**src/rtl/ps2_host_tx.sv**
```systemverilog
// PS/2 host-to-device transmitter: inhibit, request-to-send, 11-bit framing
// with odd parity, device ACK check and a whole-frame timeout.
module ps2_host_tx #(
    parameter int unsigned CLK_HZ     = 50_000_000,
    parameter int unsigned INHIBIT_US = 100,
    parameter int unsigned TIMEOUT_US = 15_000
) (
    input  logic       clk,
    input  logic       reset,
    input  logic       tx_start,
    input  logic [7:0] tx_data,
    output logic       busy,
    output logic       done,
    output logic       error,
    input  logic       ps2_clk_in,
    input  logic       ps2_dat_in,
    output logic       ps2_clk_oe,
    output logic       ps2_dat_oe
);

    localparam int unsigned CYC_PER_US  = CLK_HZ / 1_000_000;
    localparam int unsigned INHIBIT_CYC = CYC_PER_US * INHIBIT_US;
    localparam int unsigned TIMEOUT_CYC = CYC_PER_US * TIMEOUT_US;
    localparam int unsigned CNT_MAX     = (INHIBIT_CYC > TIMEOUT_CYC) ? INHIBIT_CYC : TIMEOUT_CYC;
    localparam int unsigned CNT_W       = $clog2(CNT_MAX + 2);

    localparam logic [CNT_W-1:0] INHIBIT_LOAD = CNT_W'(INHIBIT_CYC);
    localparam logic [CNT_W-1:0] TIMEOUT_LOAD = CNT_W'(TIMEOUT_CYC);
    localparam logic [CNT_W-1:0] CNT_ONE      = CNT_W'(1);

    typedef enum logic [2:0] {
        ST_IDLE      = 3'd0,
        ST_INHIBIT   = 3'd1,
        ST_RTS       = 3'd2,
        ST_DATA      = 3'd3,
        ST_WAIT_IDLE = 3'd4
    } state_t;

    // Parity bit that makes the nine transmitted bits carry an odd number of ones.
    function automatic logic odd_parity(input logic [7:0] b);
        return ~^b;
    endfunction

    state_t           state_q, state_d;
    logic [CNT_W-1:0] cnt_q, cnt_d;
    logic [3:0]       bit_q, bit_d;
    logic [7:0]       data_q, data_d;
    logic             par_q, par_d;
    logic             busy_q, busy_d;
    logic             done_q, done_d;
    logic             error_q, error_d;
    logic             clk_oe_q, clk_oe_d;
    logic             dat_oe_q, dat_oe_d;

    logic [1:0]       clk_sync_q;
    logic [1:0]       dat_sync_q;
    logic             clk_prev_q;
    logic             clk_s;
    logic             dat_s;
    logic             fall_s;
    logic             expire_s;
    logic             abort_s;

    // Two-flop synchronizers on both pins plus the previous-clock register for edge detection.
    always_ff @(posedge clk) begin
        if (reset) begin
            clk_sync_q <= 2'b11;
            dat_sync_q <= 2'b11;
            clk_prev_q <= 1'b1;
        end else begin
            clk_sync_q <= {clk_sync_q[0], ps2_clk_in};
            dat_sync_q <= {dat_sync_q[0], ps2_dat_in};
            clk_prev_q <= clk_sync_q[1];
        end
    end

    assign clk_s    = clk_sync_q[1];
    assign dat_s    = dat_sync_q[1];
    assign fall_s   = clk_prev_q & ~clk_s;
    assign expire_s = (cnt_q <= CNT_ONE);

    // Next-state and next-output logic; the shared counter times inhibit, then the frame.
    always_comb begin
        state_d  = state_q;
        cnt_d    = cnt_q;
        bit_d    = bit_q;
        data_d   = data_q;
        par_d    = par_q;
        busy_d   = busy_q;
        clk_oe_d = clk_oe_q;
        dat_oe_d = dat_oe_q;
        done_d   = 1'b0;
        error_d  = 1'b0;
        abort_s  = 1'b0;

        case (state_q)
            ST_IDLE: begin
                busy_d   = 1'b0;
                clk_oe_d = 1'b0;
                dat_oe_d = 1'b0;
                if (tx_start) begin
                    data_d   = tx_data;
                    par_d    = odd_parity(tx_data);
                    bit_d    = 4'd0;
                    cnt_d    = INHIBIT_LOAD;
                    busy_d   = 1'b1;
                    clk_oe_d = 1'b1;
                    state_d  = ST_INHIBIT;
                end else begin
                    state_d  = ST_IDLE;
                end
            end

            ST_INHIBIT: begin
                if (expire_s) begin
                    clk_oe_d = 1'b0;
                    dat_oe_d = 1'b1;
                    cnt_d    = TIMEOUT_LOAD;
                    state_d  = ST_RTS;
                end else begin
                    cnt_d    = cnt_q - CNT_ONE;
                end
            end

            ST_RTS: begin
                if (expire_s) begin
                    abort_s = 1'b1;
                end else begin
                    cnt_d   = cnt_q - CNT_ONE;
                    state_d = ST_DATA;
                end
            end

            ST_DATA: begin
                if (expire_s) begin
                    abort_s = 1'b1;
                end else begin
                    cnt_d = cnt_q - CNT_ONE;
                    if (fall_s) begin
                        bit_d = bit_q + 4'd1;
                        if (bit_q <= 4'd7) begin
                            dat_oe_d = ~data_q[bit_q[2:0]];
                        end else if (bit_q == 4'd8) begin
                            dat_oe_d = ~par_q;
                        end else if (bit_q == 4'd9) begin
                            dat_oe_d = 1'b0;
                        end else if (!dat_s) begin
                            state_d = ST_WAIT_IDLE;
                        end else begin
                            abort_s = 1'b1;
                        end
                    end else begin
                        bit_d = bit_q;
                    end
                end
            end

            ST_WAIT_IDLE: begin
                if (expire_s) begin
                    abort_s = 1'b1;
                end else if (clk_s && dat_s) begin
                    done_d   = 1'b1;
                    busy_d   = 1'b0;
                    clk_oe_d = 1'b0;
                    dat_oe_d = 1'b0;
                    state_d  = ST_IDLE;
                end else begin
                    cnt_d    = cnt_q - CNT_ONE;
                end
            end

            default: begin
                busy_d   = 1'b0;
                clk_oe_d = 1'b0;
                dat_oe_d = 1'b0;
                state_d  = ST_IDLE;
            end
        endcase

        // Timeout or missing ACK: release both lines and report once.
        if (abort_s) begin
            error_d  = 1'b1;
            busy_d   = 1'b0;
            clk_oe_d = 1'b0;
            dat_oe_d = 1'b0;
            state_d  = ST_IDLE;
        end else begin
            error_d  = 1'b0;
        end
    end

    // State, datapath and registered outputs.
    always_ff @(posedge clk) begin
        if (reset) begin
            state_q  <= ST_IDLE;
            cnt_q    <= '0;
            bit_q    <= 4'd0;
            data_q   <= 8'h00;
            par_q    <= 1'b0;
            busy_q   <= 1'b0;
            done_q   <= 1'b0;
            error_q  <= 1'b0;
            clk_oe_q <= 1'b0;
            dat_oe_q <= 1'b0;
        end else begin
            state_q  <= state_d;
            cnt_q    <= cnt_d;
            bit_q    <= bit_d;
            data_q   <= data_d;
            par_q    <= par_d;
            busy_q   <= busy_d;
            done_q   <= done_d;
            error_q  <= error_d;
            clk_oe_q <= clk_oe_d;
            dat_oe_q <= dat_oe_d;
        end
    end

    assign busy       = busy_q;
    assign done       = done_q;
    assign error      = error_q;
    assign ps2_clk_oe = clk_oe_q;
    assign ps2_dat_oe = dat_oe_q;

endmodule
```
**config.mk**
```make
export PLATFORM = ihp-sg13g2
export DESIGN_NAME = ps2_host_tx
export DESIGN_NICKNAME = d
export VERILOG_FILES = /design/src/rtl/ps2_host_tx.sv
export SDC_FILE = /design/constraint.sdc
export NUM_CORES = 1
export LEC_CHECK = 0
export BUFFER_PORTS_ARGS = -buffer_cell sg13g2_buf_1
export CAP_MARGIN = 20
export CELL_PAD_IN_SITES_DETAIL_PLACEMENT = 0
export CELL_PAD_IN_SITES_GLOBAL_PLACEMENT = 1
export CORE_ASPECT_RATIO = 0.5
export CORE_MARGIN = 18
export CORE_UTILIZATION = 48
export CTS_CLUSTER_DIAMETER = 150
export DETAILED_ROUTE_END_ITERATION = 10
export GPL_TIMING_DRIVEN = 0
export PLACE_DENSITY = 0.87
export REMOVE_ABC_BUFFERS = 1
export SLEW_MARGIN = 25
export SYNTH_ARGS = -nofsm -noshare
export SYNTH_HDL_FRONTEND = slang
export SYNTH_SLANG_ARGS = --single-unit
export TNS_END_PERCENT = 30
```
**constraint.sdc**
```tcl
create_clock -name clk -period 1.8 [get_ports clk]
set_input_delay 0.27 -clock clk [delete_from_list [all_inputs] [get_ports clk]]
set_output_delay 0.27 -clock clk [all_outputs]
set_load 0.01 [all_outputs]
```
==> results.ini, run 1 <==
[floorplanning]
die_area_sq_um=19400
initial_core_util=0.508
io_pins=18
die_width_um=180
n_tap_cell=0
die_h_um=108
core_sq_um=9730
floorplan.rows=18

[power_and_ir_drop]
pwr-share-clk=0.165
p_int_w=0.00256
power.density_nw_per_um2=684
p_leak_nw=280
vdd_ir_drop_max_v=0.00703
p_seq_frac=0.472
p_sw_w=0.00127
switching_share=0.331
pwr-share-comb=0.363

[global_routing]
grt_pass1_vias=2389
antenna_found_initial=0
grt_usage=0.0649
grt_pass1_wl_um=14300
grt-ovfl-total=0
grt_max_degree=9

[routing]
dr.pass1.iters=4
viasPerCell=6.08
drt_wl_total_um=8750
drt-initial-drc-count=139
via_count=2402
ant_nets=0
wl_per_cell_um=22.2
drc=0

[setup_path]
startpoint_type=flip-flop
critPathMaxStageDelay_ps=250
arrival_ps=1740
crit_chain=or4_1 > or3_1 > buf_2 > nor3_2 > buf_2 > a21o_2 > buf_4 > nor2_2 > a221oi_1
crit_path_top_delay_cell=or4_1
cpMostUsedCell=buf_2
path_max_fanout=8
end_kind=flip-flop
critPathRequiredTime_ps=1840
critPathKind=reg -> reg

[outcome]
outcome=complete, no violations

[timing]
drv_fanout=0
worst_pin_slew_ps=329
setup_viol=0
period_share=0.944
fin_ws_ps=100
rsz0062_at_grt=no
hold_violations=0
worst_clock_skew_ps=4.82
fin_crit_ps=1700
hold_ws_ps=258
final-max-slew-violation-count=0
tns_ps=0
fmax_mhz=588
max-slew-margin-rel=0.869

[synth]
synthCells=320
ys_ff_latch=46
synth.area.top_cells=dfrbpq_1 46%, a21oi_1 6.8%, o21ai_1 6.2%, nand2_1 4.5%, nor2_1 3.5%
yosysTopAreaCellShare=0.456
ys_types=39
yosysSeqAreaShare=0.456
yosysWarnings=1
synth_comb_area_leader=simple AND/OR/NAND/NOR gates
yosys_most_used_dff=dfrbpq_1
yosys.cell_count.top_type=dfrbpq_1
synth_compound_area_frac=0.168
synth-xor-area-share=0.0264
synth-simple-area-share=0.262
synth_common_cells=46 x dfrbpq_1, 37 x a21oi_1, 34 x o21ai_1, 31 x nand2_1, 24 x nor2_1
syn_area_sq_um=4950
syn-mean-instance-area_sq_um=15.5
synth_largest_area_cell=dfrbpq_1
muxShareOfSynthArea=0.0301

[layout]
area_growth_pct=13.1
drive_above_1_share=0.0709
nNetsFinal=408
antennaDiodeCount=0
final_area_sq_um=5590
fill_cells=549
fin_util=0.575

[clocking]
cts_made_buffers=9
post_cts_resize_count=3
cts_root_buf=buf_8
cts_post_setup_buffers_inserted=0
clock_path_buffers=2
cts_tree=done
htreeDepth=3
clock_latency_ps=180
hold_buffers=0
clkTransAtPathRegs_ps=30
cts.sinks=46

[placement]
placed_cell_area_sq_um=5350
dp_hpwl_um=6800
portBuffers=17
place_congestion=0.483
pre_cts_ws_ps=-170

[job]
drv_cap=0

[worst_hold_path]
hp-class=in -> reg

-- cell families (layout without fill, tap and decap cells) --
logic type,after synthesis,in the layout
AOI/OAI and AO/OA,85,85
buffers and inverters,33,63
xor gates and xnor gates,9,9
and+or+nand+nor,140,140
DFF,46,46
muxes,6,6
other,1,46
-- power groups by stage --
stage / Clock, W / Sequential (W) / Combinational, W
6_report: 0.000631 / 0.00180 / 0.00139
5_1_grt: 0.000688 / 0.00182 / 0.00155
4_1_cts: 0.000648 / 0.00180 / 0.00136
3_5_place_dp: 0 / 0.00182 / 0.00135
3_3_place_gp: 0 / 0.00182 / 0.00124
2_1_floorplan: 0 / 0.00180 / 0.000977
-- stage by stage --
stage | std cells | total power (W)
after global routing | 395 | 0.00405
after floorplan | 347 | 0.00277
after detailed placement | 385 | 0.00316
final | 395 | 0.00382
after global placement | 364 | 0.00307
after CTS | 395 | 0.00381
-- cell usage in the layout, fill, tap and decap left out, types with 3 or more instances in the layout --
| cell | count |
|---|---|
| nand3b_1 | 5 |
| and3_1 | 3 |
| nor2b_1 | 7 |
| and2_1 | 6 |
| nor3_1 | 17 |
| o21ai_1 | 34 |
| a221oi_1 | 7 |
| buf_8 | 9 |
| xnor2_1 | 7 |
| tiehi | 46 |
| nand2_1 | 31 |
| nor2_1 | 24 |
| nand4_1 | 4 |
| nor4_1 | 5 |
| inv_1 | 17 |
| dfrbpq_1 | 46 |
| mux2_1 | 4 |
| a21o_1 | 3 |
| a21oi_1 | 37 |
| buf_2 | 3 |
| buf_1 | 33 |
| nor4_2 | 3 |
| or2_1 | 8 |
| nand2b_1 | 5 |
| nand3_1 | 9 |
-- worst max-delay path, delay by kind of cell (launching register included) --
kind                   cells  cell delay [ps]
and+or+nand+nor            4              560
buffers and inverters      3              440
AOI/OAI and AO/OA          2              320
DFF                        1              230
-- layout make-up --
| type | instances | area (sq um) | share of cell area |
|---|---|---|---|
| clock buffers | 9 | 212 | 0.0380 |
| clock inverters | 2 | 10.9 | 0.00195 |
| inverters | 15 | 81.6 | 0.0146 |
| multi-input cells | 240 | 2420 | 0.433 |
| flip-flops and latches | 46 | 2250 | 0.403 |
| tie cells | 46 | 334 | 0.0597 |
| repair buffers | 37 | 281 | 0.0503 |
-- registers in the layout (all words and copies together) (netlist names) --
register / count
ps2_dat_oe: 1
clk_sync_q: 2
dat_sync_q: 2
error: 1
bit_q: 4
done: 1
clk_prev_q: 1
busy: 1
cnt_q: 20
ps2_clk_oe: 1
data_q: 8
par_q: 1
state_q: 3
-- routing by layer --
metal,track usage,vias up,wire length [um]
Metal3,0.101,66,3740
Metal5,0,-,4
Metal1,-,1263,-
Metal4,0,2,230
Metal2,0.168,1071,4780
-- final timing paths --
kind | start | to | slack, ps | cells after the start
worst max-delay path | cnt_q[11] | cnt_q[2] | 100 | 9
worst min-delay path | ps2_clk_in | clk_sync_q[0] | 260 | 2
worst max register to register | cnt_q[11] | cnt_q[2] | 100 | 9
worst min register to register | clk_sync_q[0] | clk_sync_q[1] | 280 | 1
No activity file was read; power rests on OpenSTA's default activity.
==> run 2, diff against run 1 <==
--- a/config.mk
+++ b/config.mk
@@ -10,12 +10,12 @@
 export CELL_PAD_IN_SITES_DETAIL_PLACEMENT = 0
 export CELL_PAD_IN_SITES_GLOBAL_PLACEMENT = 1
 export CORE_ASPECT_RATIO = 0.5
-export CORE_MARGIN = 18
 export CORE_UTILIZATION = 48
 export CTS_CLUSTER_DIAMETER = 150
 export DETAILED_ROUTE_END_ITERATION = 10
 export GPL_TIMING_DRIVEN = 0
 export PLACE_DENSITY = 0.87
+export RECOVER_POWER = 50
 export REMOVE_ABC_BUFFERS = 1
 export SLEW_MARGIN = 25
 export SYNTH_ARGS = -nofsm -noshare
==> run 2 against run 1 <==
Highest routed layer is now Metal4. Core utilization about the same. First-iteration DRC count up 10%. Combinational power about the same. Clock power about the same. Cell count up 0.76%. Maximum frequency up 3.1%. Largest power group unchanged. Via count up 2.4%. Largest cell class unchanged. Register-to-register slack better by 50 ps. Routed wire length up 1.6%.
==> results.ini, run 2 (synthesis results as in run 1) <==
[setup_path]
r2r-start=cnt_q[11]
critPathKind=reg -> reg
path_max_fanout=8  ; unchanged
startpoint=cnt_q[11]
startpoint_type=flip-flop
critPathRequiredTime_ps=1830  ; about the same
rr_worst_depth=9  ; unchanged
r2r_end=cnt_q[2]
ff2ff_setup_slack_ps=150  ; +50 ps
crit_end=cnt_q[2]
arrival_ps=1680  ; -60 ps
end_kind=flip-flop

[routing]
drc=0  ; unchanged
via_count=2459  ; +2.4%
dr.max_layer_used=Metal4
metal2_length_um=4810  ; +0.59%
viasPerCell=6.18  ; +1.6%
wl_metal3_um=3820  ; +2.1%
metal4_length_um=266  ; +16%
drt_wl_total_um=8890  ; +1.6%
ant_nets=0  ; unchanged
wl_per_cell_um=22.3  ; +0.82%
drt-initial-drc-count=153  ; +10%
dr.pass1.iters=4  ; unchanged

[global_routing]
antenna_found_initial=0  ; unchanged
grt_pass1_vias=2401  ; +0.50%
grt_pass1_wl_um=14700  ; +3.0%
grt-ovfl-total=0  ; unchanged
grt_usage=0.0680  ; +0.00307
grt_max_degree=9  ; unchanged

[layout]
reg_top3=cnt_q (20), data_q (8), bit_q (4)
drive_above_1_share=0.0603  ; -0.0106
nNetsFinal=411  ; +0.74%
largest_register_ffs=20  ; unchanged
final_area_sq_um=5590  ; about the same
regMostFlops=cnt_q
fin_cells=398  ; +0.76%
mostFrequentLayoutCells=46 x dfrbpq_1, 46 x tiehi, 37 x a21oi_1
antennaDiodeCount=0  ; unchanged
area_growth_pct=13.1  ; about the same

[clocking]
cts_tree=done
cts_made_buffers=9  ; unchanged
clkTransAtPathRegs_ps=30  ; about the same
hold_buffers=0  ; unchanged
cts.sinks=46  ; unchanged
clock_path_buffers=2  ; unchanged
cts_root_buf=buf_8
htreeDepth=3  ; unchanged
clock_latency_ps=180  ; about the same

[timing]
max-slew-margin-rel=0.866  ; -0.00250
fin_crit_ps=1650  ; -51.0 ps
setup_viol=0  ; unchanged
fmax_mhz=607  ; +3.1%
worst_clock_skew_ps=2.24  ; -2.57 ps
period_share=0.916  ; -0.0283
rsz0062_at_grt=no
worst_pin_slew_ps=335  ; +6.26 ps
hold_violations=0  ; unchanged
final-max-slew-violation-count=0  ; unchanged
tns_ps=0  ; unchanged
hold_ws_ps=257  ; -0.992 ps
drv_fanout=0  ; unchanged

[job]
drv_cap=0  ; unchanged

[power_and_ir_drop]
power.density_nw_per_um2=684  ; about the same
p_int_w=0.00256  ; about the same
p_seq_frac=0.471  ; about the same
p_sw_w=0.00127  ; +0.16%
vdd_ir_drop_max_v=0.00438  ; -38%
switching_share=0.332  ; +0.000441
pwr-share-clk=0.165  ; about the same
p_leak_nw=279  ; -0.15%
pwr-share-comb=0.365  ; +0.002

[floorplanning]
io_pins=18  ; unchanged
die_area_sq_um=19100  ; -1.5%
initial_core_util=0.508  ; unchanged
die_width_um=179  ; -0.56%
die_h_um=107  ; -0.93%
n_tap_cell=0  ; unchanged
floorplan.rows=18  ; unchanged
core_sq_um=9730  ; unchanged

[placement]
portBuffers=17  ; unchanged
place_inst=385  ; unchanged
placed_cell_area_sq_um=5350  ; unchanged
dp_hpwl_um=6910  ; +1.6%
place_congestion=0.474  ; -1.7%

[worst_hold_path]
hp-class=in -> reg

[outcome]
outcome=complete, no violations

## run 2: critical path, cell delays in order (launching register included)
cell      delay (ps)
dfrbpq_1         230
or4_1            250
or3_1            170
buf_2            130
nor3_2           110
buf_2            160
a21o_2           160
buf_4            130
nor2_2            40
a221oi_1         130
## run 2: cell type report
class	count	area (sq um)
timing repair buffer	40	303
sequential	46	2250
clock buffer	9	212
fill	553	4140
tie	46	334
clock inverter	2	10.9
inverter	15	81.6
multi-input combinational	240	2400
## run 2: routing by layer
layer | global-route usage | vias to the layer above
Metal3 | 0.0991 | 65
Metal1 | - | 1274
Metal4 | 0 | 0
Metal5 | 0 | -
Metal2 | 0.184 | 1120
## run 2: per-stage QoR
stage / util / total power, W / worst slack [ps]
floorplan: - / 0.00277 / 71.6
global placement: 0.534 / 0.00306 / -489
detailed placement: 0.550 / 0.00317 / -202
CTS: 0.573 / 0.00382 / 54.1
global route: 0.575 / 0.00406 / 10.1
finish: 0.575 / 0.00383 / 151
## run 2: power groups by stage
stage | clock [W] | combinational (W) | sequential, W
3_5_place_dp | 0 | 0.00135 | 0.00181
5_1_grt | 0.000684 | 0.00156 | 0.00182
6_report | 0.000630 | 0.00140 | 0.00180
2_1_floorplan | 0 | 0.000977 | 0.00180
3_3_place_gp | 0 | 0.00124 | 0.00182
4_1_cts | 0.000648 | 0.00137 | 0.00180
## run 2: how the worst min path moves through the flow
| stage | from | endpoint | slack, ps | cells past startpoint |
|---|---|---|---|---|
| 6_report | ps2_dat_in | dat_sync_q[0] | 260 | 2 |
| 3_3_place_gp | dat_sync_q[0] | dat_sync_q[1] | 270 | 1 |
| 2_1_floorplan | clk_sync_q[0] | clk_sync_q[1] | 270 | 1 |
| 4_1_cts | ps2_dat_in | dat_sync_q[0] | 250 | 2 |
| 3_5_place_dp | dat_sync_q[0] | dat_sync_q[1] | 280 | 1 |
| 5_1_grt | ps2_dat_in | dat_sync_q[0] | 240 | 2 |
## run 2: what timing repair did
| action | 4_1_cts | 5_1_grt |
|---|---|---|
| pin swaps | 0 | 1 |
| resized for setup | 4 | 2 |
| endpoints found under the setup margin | 8 | 10 |
| setup buffers | 0 | 3 |
==> run 3, diff against run 2 <==
==> constraint.sdc (replaced) <==
create_clock -name clk -period 1.85 [get_ports clk]
set_input_delay 0.2775 -clock clk [delete_from_list [all_inputs] [get_ports clk]]
set_output_delay 0.2775 -clock clk [all_outputs]
set_load 0.01 [all_outputs]
==> run 3 against run 2 <==
Register-to-register slack is essentially flat. Die area is the same. Sequential power shrank 3%. First-iteration DRC count shrank 12%. Largest power group unchanged. Largest cell class unchanged. Hold slack gained 6.4 ps. Core utilization shrank 0.30 points. Clock-buffer cell count is the same.
==> results.ini, run 3 (synthesis results as in run 1) <==
[outcome]
outcome=complete, no violations

[power_and_ir_drop]
p_sw_w=0.00123  ; -2.7%
pwr-share-comb=0.363  ; -0.002
pwr-share-clk=0.166  ; about the same
power.density_nw_per_um2=668  ; -2.4%
switching_share=0.332  ; +0.000733
vdd_ir_drop_max_v=0.00407  ; -7.0%
p_seq_frac=0.472  ; about the same
p_int_w=0.00248  ; -3.0%
p_leak_nw=280  ; +0.38%

[timing]
tns_ps=0  ; unchanged
max-slew-margin-rel=0.837  ; -0.0299
worst_clock_skew_ps=2.91  ; +0.666 ps
worst_pin_slew_ps=410  ; +75.1 ps
hold_ws_ps=263  ; +6.42 ps
period_share=0.923  ; +0.00727
setup_viol=0  ; unchanged
drv_fanout=0  ; unchanged
hold_violations=0  ; unchanged
fin_crit_ps=1710  ; +59.2 ps
fmax_mhz=586  ; -3.5%
rsz0062_at_grt=no
final-max-slew-violation-count=0  ; unchanged

[floorplanning]
initial_core_util=0.508  ; unchanged
n_tap_cell=0  ; unchanged
floorplan.rows=18  ; unchanged
die_width_um=179  ; unchanged
die_area_sq_um=19100  ; unchanged
core_sq_um=9730  ; unchanged
io_pins=18  ; unchanged
die_h_um=107  ; unchanged

[layout]
regMostFlops=cnt_q
mostFrequentLayoutCells=46 x dfrbpq_1, 46 x tiehi, 38 x a21oi_1
drive_above_1_share=0.0557  ; -0.00461
reg_top3=cnt_q (20), data_q (8), bit_q (4)
area_growth_pct=12.5
antennaDiodeCount=0  ; unchanged
nNetsFinal=408  ; -0.73%
largest_register_ffs=20  ; unchanged

[global_routing]
grt-ovfl-total=0  ; unchanged
grt_usage=0.0680  ; unchanged
grt_pass1_wl_um=14700  ; about the same
grt_pass1_vias=2405  ; +0.17%
grt_max_degree=9  ; unchanged
antenna_found_initial=0  ; unchanged

[clocking]
clkTransAtPathRegs_ps=30  ; about the same
clock_path_buffers=2  ; unchanged
htreeDepth=3  ; unchanged
cts.sinks=46  ; unchanged
clock_latency_ps=180  ; about the same
cts_root_buf=buf_8
cts_post_setup_buffers_inserted=0  ; unchanged
cts_made_buffers=9  ; unchanged
cts_tree=done

[routing]
drt-initial-drc-count=134  ; -12%
drc=0  ; unchanged
dr.pass1.iters=4  ; unchanged
viasPerCell=6.25  ; +1.2%
via_count=2470  ; +0.45%
ant_nets=0  ; unchanged
wl_per_cell_um=22.6  ; +1.2%
drt_wl_total_um=8930  ; +0.46%

[setup_path]
path_max_fanout=8  ; unchanged
critPathMaxStageDelay_ps=250  ; about the same
arrival_ps=1740  ; +60 ps
cpMostUsedCell=buf_2
startpoint_type=flip-flop
end_kind=flip-flop
crit_family=simple AND/OR/NAND/NOR gates
critPathRequiredTime_ps=1890  ; +60 ps
critPathKind=reg -> reg
crit_path_top_delay_cell=or4_1
crit_buf_inv=3  ; unchanged
crit_chain=or4_1 > or3_1 > buf_2 > nor3_2 > buf_2 > a21o_2 > buf_4 > nor2_2 > a221oi_1

[placement]
portBuffers=17  ; unchanged
dp_hpwl_um=6910  ; unchanged
place_congestion=0.474  ; unchanged

[worst_hold_path]
hp-class=in -> reg

[job]
drv_cap=0  ; unchanged

[run 3: cell types whose count changed in the layout (fill, tap and decap cells not counted)]
cell | before | now
a21oi_1 | 37 | 38
a21oi_2 | 1 | 0
buf_1 | 36 | 34
buf_2 | 3 | 2
[run 3: final timing paths]
path | startpoint | to | slack, ps | cells after the start
min reg2reg | dat_sync_q[0] | dat_sync_q[1] | 280 | 1
max | cnt_q[11] | cnt_q[2] | 140 | 9
max reg2reg | cnt_q[11] | cnt_q[2] | 140 | 9
min | ps2_dat_in | dat_sync_q[0] | 260 | 2
[run 3: layout make-up]
class | count | area [sq um]
Clock buffer | 9 | 212
Multi-Input combinational cell | 240 | 2390
Tie cell | 46 | 334
Inverter | 15 | 81.6
Timing Repair Buffer | 37 | 279
Sequential cell | 46 | 2250
Clock inverter | 2 | 10.9
Fill cell | 557 | 4170
[run 3: power by group through the flow]
stage	logic, W	clock network (W)	registers, W
after global routing	0.00150	0.000666	0.00177
after floorplan	0.000950	0	0.00175
after detailed placement	0.00132	0	0.00176
final	0.00135	0.000615	0.00175
after global placement	0.00121	0	0.00177
after CTS	0.00133	0.000630	0.00175
[run 3: worst register-to-register path, stage by stage, from the launching register on]
cell and delay, ps:
dfrbpq_1 230, or4_1 250, or3_1 160, buf_2 130, nor3_2 110, buf_2 160
a21o_2 200, buf_4 150, nor2_2 40, a221oi_1 130
[run 3: metal layers]
metal   track usage  wire length (um)  share of wire  vias to the layer above
Metal5            0                 3        0.00034                        -
Metal1            -                 -              -                     1266
Metal2        0.184              4890           0.55                     1132
Metal3       0.0991              3760           0.42                       70
Metal4            0               279          0.031                        2
[run 3: stage by stage]
step	power, W	cells	setup slack, ps	util	cell area, sq um
final	0.00371	395	142	0.572	5560
after global routing	0.00394	395	9.15	0.572	5560
after floorplan	0.00270	347	122	-	5080
after global placement	0.00298	364	-439	0.534	5200
after CTS	0.00371	395	20.1	0.573	5580
after detailed placement	0.00308	385	-152	0.550	5350
[run 3: what timing repair did]
action	4_1_cts	5_1_grt
hold buffers	0	0
gates resized for setup	3	2
endpoints found under the hold margin	0	0
endpoints found under the setup margin	8	8
